## src/rtl/alu_op_sequencer.sv

```systemverilog
// Command front-end for the 16-bit ALU: registers a command onto the ALU inputs,
// waits SETTLE cycles, captures Result/Cout and hands them back over valid/ready.
module alu_op_sequencer #(
  parameter int WIDTH  = 16,
  parameter int CTRL_W = 3,
  parameter int SETTLE = 1
) (
  input  logic              clk,
  input  logic              rst_n,
  input  logic              cmd_valid,
  output logic              cmd_ready,
  input  logic [WIDTH-1:0]  cmd_a,
  input  logic [WIDTH-1:0]  cmd_b,
  input  logic              cmd_cin,
  input  logic [CTRL_W-1:0] cmd_ctrl,
  input  logic              cmd_chain,
  output logic [WIDTH-1:0]  alu_a,
  output logic [WIDTH-1:0]  alu_b,
  output logic              alu_cin,
  output logic [CTRL_W-1:0] alu_ctrl,
  input  logic [WIDTH-1:0]  alu_result,
  input  logic              alu_cout,
  output logic              rsp_valid,
  input  logic              rsp_ready,
  output logic [WIDTH-1:0]  rsp_result,
  output logic              rsp_cout,
  output logic              busy,
  output logic [15:0]       op_count
);

  generate
    if (SETTLE < 1 || SETTLE > 15) begin : g_bad_settle
      $fatal(1, "alu_op_sequencer: SETTLE=%0d is outside 1..15", SETTLE);
    end
  endgenerate

  localparam logic [3:0] SETTLE_M1 = 4'(SETTLE - 1);

  typedef enum logic [1:0] {
    IDLE  = 2'd0,
    ISSUE = 2'd1,
    RESP  = 2'd2
  } state_t;

  state_t              state_q, state_d;
  logic [3:0]          cnt_q, cnt_d;
  logic [WIDTH-1:0]    alu_a_q, alu_a_d;
  logic [WIDTH-1:0]    alu_b_q, alu_b_d;
  logic                alu_cin_q, alu_cin_d;
  logic [CTRL_W-1:0]   alu_ctrl_q, alu_ctrl_d;
  logic [WIDTH-1:0]    acc_q, acc_d;
  logic [WIDTH-1:0]    rsp_result_q, rsp_result_d;
  logic                rsp_cout_q, rsp_cout_d;
  logic [15:0]         op_count_q, op_count_d;

  always_comb begin
    state_d      = state_q;
    cnt_d        = cnt_q;
    alu_a_d      = alu_a_q;
    alu_b_d      = alu_b_q;
    alu_cin_d    = alu_cin_q;
    alu_ctrl_d   = alu_ctrl_q;
    acc_d        = acc_q;
    rsp_result_d = rsp_result_q;
    rsp_cout_d   = rsp_cout_q;
    op_count_d   = op_count_q;
    cmd_ready    = 1'b0;
    rsp_valid    = 1'b0;

    case (state_q)
      IDLE: begin
        cmd_ready = 1'b1;
        if (cmd_valid) begin
          alu_a_d    = cmd_chain ? acc_q : cmd_a;
          alu_b_d    = cmd_b;
          alu_cin_d  = cmd_cin;
          alu_ctrl_d = cmd_ctrl;
          cnt_d      = SETTLE_M1;
          state_d    = ISSUE;
        end
      end
      ISSUE: begin
        // Counter reaching zero marks the edge on which the ALU output has settled.
        if (cnt_q == 4'd0) begin
          rsp_result_d = alu_result;
          rsp_cout_d   = alu_cout;
          acc_d        = alu_result;
          state_d      = RESP;
        end else begin
          cnt_d = cnt_q - 4'd1;
        end
      end
      RESP: begin
        rsp_valid = 1'b1;
        if (rsp_ready) begin
          op_count_d = op_count_q + 16'd1;
          state_d    = IDLE;
        end
      end
      default: state_d = IDLE;
    endcase
  end

  always_ff @(posedge clk or negedge rst_n) begin
    if (!rst_n) begin
      state_q      <= IDLE;
      cnt_q        <= 4'd0;
      alu_a_q      <= '0;
      alu_b_q      <= '0;
      alu_cin_q    <= 1'b0;
      alu_ctrl_q   <= '0;
      acc_q        <= '0;
      rsp_result_q <= '0;
      rsp_cout_q   <= 1'b0;
      op_count_q   <= 16'd0;
    end else begin
      state_q      <= state_d;
      cnt_q        <= cnt_d;
      alu_a_q      <= alu_a_d;
      alu_b_q      <= alu_b_d;
      alu_cin_q    <= alu_cin_d;
      alu_ctrl_q   <= alu_ctrl_d;
      acc_q        <= acc_d;
      rsp_result_q <= rsp_result_d;
      rsp_cout_q   <= rsp_cout_d;
      op_count_q   <= op_count_d;
    end
  end

  assign alu_a      = alu_a_q;
  assign alu_b      = alu_b_q;
  assign alu_cin    = alu_cin_q;
  assign alu_ctrl   = alu_ctrl_q;
  assign rsp_result = rsp_result_q;
  assign rsp_cout   = rsp_cout_q;
  assign op_count   = op_count_q;
  assign busy       = (state_q != IDLE);

endmodule

```

## config.mk

```make
export PLATFORM = asap7
export DESIGN_NAME = alu_op_sequencer
export DESIGN_NICKNAME = d
export VERILOG_FILES = /design/src/rtl/alu_op_sequencer.sv
export SDC_FILE = /design/constraint.sdc
export NUM_CORES = 1
export LEC_CHECK = 0
export BUFFER_PORTS_ARGS = -buffer_cell BUFx2_ASAP7_75t_R
export CORE_MARGIN = 2
export CORE_UTILIZATION = 47
export CORNER = TC
export DETAILED_ROUTE_END_ITERATION = 8
export GPL_TIMING_DRIVEN = 0
export MAX_ROUTING_LAYER = M5
export PLACE_DENSITY = 0.8
export SLEW_MARGIN = 20
export SYNTH_ARGS = -nofsm -noshare
export SYNTH_HDL_FRONTEND = slang
export SYNTH_SLANG_ARGS = --single-unit
```

## constraint.sdc

```tcl
# times in ps, capacitances in fF
create_clock -name clk -period 250 [get_ports clk]
set_input_delay 25 -clock clk [delete_from_list [all_inputs] [get_ports clk]]
set_output_delay 25 -clock clk [all_outputs]
set_load 2 [all_outputs]
```

### Word-level counts from Yosys, hierarchy flattened

Index checks and enable logic that the tools add are counted.
W data, S select, Z words.

* bits in registers: 75
* input port bits: 58
* output and inout bits: 72
* word-level logic and storage cells: 36

* $add $sub $neg: 2
* eq/ne operators: 6
* multiplexer cells: 10
* reductions and logical operators: 9

Operators with widths (count)
* $add A16 B1 Y16 const B: 1
* $mux W16: 1
* $mux W4: 2
* $ne A2 B2 Y1 const B: 4
* $pmux W4 S2: 1
* $mux W2: 3
* $pmux W2 S3: 1
* $reduce_and A2 Y1: 3
* $reduce_and A3 Y1: 2
* $logic_not A4 Y1: 1
* $reduce_bool A2 Y1: 2
* $sub A4 B1 Y4 const B: 1
* $eq A2 B1 Y1 const B: 1
* $eq A2 B2 Y1 const B: 1
* $logic_not A2 Y1: 1
* $mux W1: 2

### Depth between registers and ports, before layout

* depth in word-level cells: 3
* mapped depth: 6
* mapped depth without buffers: 5

### Worst setup path after synthesis

No wires, ideal clock.

* path type: reg-to-reg
* start point: register state_q[0]
* end point: register op_count_q[8] (netlist: op_count[8])
* setup time: 26.5 ps
* arrival time: 234.2 ps
* data required time: 223.5 ps
* slack: -10.7 ps
* cell stages (with the launch flop): 6
* buffers on the path: 1
* clock period less this slack: 260.7 ps
* cells stage by stage: DFFASRHQNx1 -> INVx1 -> OR5x1 -> BUFx6f -> OR4x1 -> XNOR2x1

* word-level cells in the longest chain between the ends: 2

RTL lines
* start, declared: line 45 `state_t state_q, state_d;`
* start signal, assigned: line 117 `state_q <= state_d;`
* $eq A2 B2 Y1: line 70 `case (state_q)`
* $reduce_and A2 Y1 (no source line)
* end signal, assigned: line 126 `op_count_q <= op_count_d;`
* end, declared: line 54 `logic [15:0] op_count_q, op_count_d;`

Every way passes these cells.
A chain may end at the register's enable or synchronous reset.

### Worst setup path in the final report

* start point: register op_count_q[1] (netlist: op_count[1])
* end point: register op_count_q[8] (netlist: op_count[8])

* word-level cells in the longest chain between the ends: 1

RTL lines
* $add A16 B1 Y16: line 96 `op_count_d = op_count_q + 16'd1;`

Every way passes these cells.

==> results.py <==
metrics = {
    "synth": {
        "yosysTopAreaCell": "DFFASRHQNx1",
        "synth_top_area_share_pct": 54.1,
        "synth_area_sq_um": 52.5,
        "yosysWarnings": 1,
        "synth.distinct_cells": 26,
        "seq_area_frac_synth_pct": 54.1,
        "ys_seq_elements": 75,
        "synth_commonest_cells": "75 x DFFASRHQNx1, 75 x INVx1, 54 x AO21x1",
        "syn_area_per_cell_sq_um": 0.143,
        "ys_top_cells_by_area": "DFFASRHQNx1 54%, AO21x1 9.0%, INVx1 6.2%, NOR2x1 5.8%, AND2x2 4.0%",
        "syn_inst": 368,
        "ys.flop_type": "DFFASRHQNx1",
        "ys_async_sr_fraction_pct": 100,
    },
    "setup_path": {
        "rrSetupSlack_ps": -3,
        "crit_path_max_fanout": 9,
        "crit_path_start_kind": "flip-flop",
        "critPathLaunch": "op_count[1]",
        "crit_type": "reg2reg",
        "timing.rr.start": "op_count[1]",
        "cp_data_required_time_ps": 296,
        "crit_arrival_ps": 299,
        "reg2reg_depth": 5,
        "r2r-end": "op_count[8]",
        "cp-end-kind": "flip-flop",
        "crit_end": "op_count[8]",
    },
    "clocking": {
        "cts_buffers": 9,
        "cts_root_buffer": "BUFx2",
        "clock_latency_ps": 65,
        "cts.sinks": 75,
        "cts.clk_slew.worst_paths_ps": 38,
        "clock_path_buffers": 2,
        "cts_tree": "built",
        "cts_htree_levels": 3,
    },
    "sta": {
        "fin_ws_ps": -2.86,
        "slew_viol_final": 0,
        "fin_crit_ps": 253,
        "finalSetupViolations": 1,
        "rsz0062_at_grt": "yes",
        "max_freq_ghz": 3.95,
        "worst_slew_pin_slew_ps": 62.2,
        "min_period_over_period_pct": 101,
        "hold_ws_ps": 6.62,
        "skew_ps": 6.89,
        "tns_ps": -2.86,
        "hold_viol": 0,
        "relSlewSlack_pct": 80.6,
    },
    "global_routing": {
        "grt_use_m4_pct": 2.52,
        "m2_usage_pct": 14.0,
        "grt.overflow.total": 0,
        "grt_max_degree": 76,
        "grt-busiest-layer": "M3",
        "grt_pass1_wl_microns": 2040,
        "grt_util_m3_pct": 15.6,
        "grt_usage_pct": 9.80,
        "grt_pass1_vias": 4224,
    },
    "detailed_routing": {
        "drt_wl_total_microns": 1330,
        "vias": 4284,
        "post_drt_wl_per_cell_microns": 1.73,
        "viasPerCell": 5.59,
        "drtIter0Drc": 103,
        "route.detailed.drc": 0,
        "postRouteAntennaNets": 0,
        "drt_pass1_iterations": 3,
    },
    "pwr": {
        "internal_power_mw": 1.09,
        "switchingPower_uw": 641,
        "pwr-share-clk_pct": 13.4,
        "p_leak_nw": 55.0,
        "p_comb_share_pct": 50.2,
        "peakVddDrop_mv": 10.6,
        "power_density_nw_per_um2": 22300,
        "netSwitchingFraction_pct": 37.0,
        "finalPower_mw": 1.73,
        "p_seq_share_pct": 36.4,
    },
    "layout": {
        "seq_area_sq_um": 28.4,
        "final_cells": 766,
        "drive_gt1_share_pct": 46.8,
        "multi_input_area_sq_um": 19.2,
        "areaGrowthSynthToFinish_pct": 48.0,
        "antenna_cells": 0,
        "final_nets": 743,
        "n_fill_cell": 528,
        "utilization_pct": 72.3,
        "fin_area_sq_um": 77.7,
    },
    "place": {
        "dpl_cell_area_sq_um": 67.3,
        "gp_congestion": 0.623,
        "io_buffers": 128,
        "dp_cells": 646,
        "place_ws_ps": -19.1,
        "dp_hpwl_microns": 982,
    },
    "outcome": {
        "status": "finished, violations left",
        "violations": "setup timing",
    },
    "floorplanning": {
        "ios": 130,
        "die_w_microns": 14.6,
        "dieArea_sq_um": 212,
        "initial_utilization_pct": 48.9,
        "core-area_sq_um": 107,
        "die_h_microns": 14.6,
        "row_count": 38,
    },
    "run": {
        "cap_viol_max_count": 0,
    },
    "hold_path": {
        "hp-class": "in2reg",
    },
}
## cell type report
cell class / count / area share, %
repair buffers: 232 / 22.8
clock buffers: 14 / 1.99
multi-input cells: 197 / 24.7
tie cells: 75 / 4.22
well taps: 76 / 2.85
clock inverters: 2 / 0.188
inverters: 76 / 4.33
plain buffers: 19 / 2.38
flip-flops and latches: 75 / 36.6
## sequential cells by signal (all words and copies together) (netlist names)
| signal | cells |
|---|---|
| alu_a | 16 |
| alu_b | 16 |
| alu_cin | 1 |
| alu_ctrl | 3 |
| cnt_q | 4 |
| op_count | 16 |
| rsp_cout | 1 |
| rsp_result | 16 |
| state_q | 2 |
## worst max-delay path, stage by stage, from the launching register on
cell         delay, ps
DFFASRHQNx1         66
OR2x2               27
OR5x1               53
BUFx6f              26
OR4x1               46
XNOR2x1             15
## worst min-delay path by stage
stage | slack [ps] | end | depth (start not counted) | from
6_report | 7 | alu_ctrl[1] | 4 | cmd_ctrl[1]
3_5_place_dp | 50 | rsp_result[0] | 2 | alu_result[0]
3_3_place_gp | 50 | rsp_result[10] | 2 | alu_result[10]
4_1_cts | 3 | alu_b[0] | 4 | cmd_b[0]
2_1_floorplan | 4 | alu_a[0] | 0 | rst_n
5_1_grt | 0.6 | alu_ctrl[1] | 4 | cmd_ctrl[1]
## routing by layer
layer	vias to the layer above	wire, microns
M1	1684	-
M2	2217	416
M3	282	658
M4	101	126
M5	0	126
M6	0	0
M7	-	0
## kinds of logic (layout without fill, tap and decap cells)
family | after synthesis | after routing | synth area share, %
AND/OR/NAND/NOR | 105 | 105 | 18.1
flip-flops | 75 | 75 | 54.1
buffers and inverters | 95 | 343 | 9.24
AO/OA/AOI/OAI | 78 | 78 | 14.0
XOR/XNOR | 14 | 14 | 4.44
other | 1 | 75 | 0.0833
## power groups by stage
stage | combinational, mW | sequential, mW | clock, mW
after floorplan | 0.539 | 0.640 | 0
after global placement | 0.775 | 0.652 | 0
after detailed placement | 0.783 | 0.655 | 0
after CTS | 0.851 | 0.631 | 0.234
after global routing | 0.916 | 0.641 | 0.245
final | 0.870 | 0.632 | 0.232
## placed cells by master (no fill, tap or decap), types with 2 or more instances in the layout
master       netlist  final
AND2x2            24     24
AND3x1             2      2
AO21x1            54     54
AOI22x1            2      2
BUFx10             0      4
BUFx16f            0      2
BUFx2             14    225
BUFx3              4     28
BUFx4f             0      3
BUFx6f             1      3
DFFASRHQNx1       75     75
INVx1             75     73
INVx2              1      3
INVx3              0      2
NAND2x1           19     19
NOR2x1            35     35
OA21x2            16     16
OAI21x1            4      4
OR2x2              2      2
OR3x1              9      9
OR4x1              7      7
OR5x1              4      4
TIEHIx1            1     75
XNOR2x1            6      6
XNOR2x2            8      8
## what timing repair did
action,4_1_cts,5_1_grt
hold endpoints to repair,68,45
setup buffers,13,4
hold buffers,74,11
pin swaps,4,2
setup endpoints to repair,44,56
gates resized for setup,5,13
No activity file was read; power rests on OpenSTA's default activity.
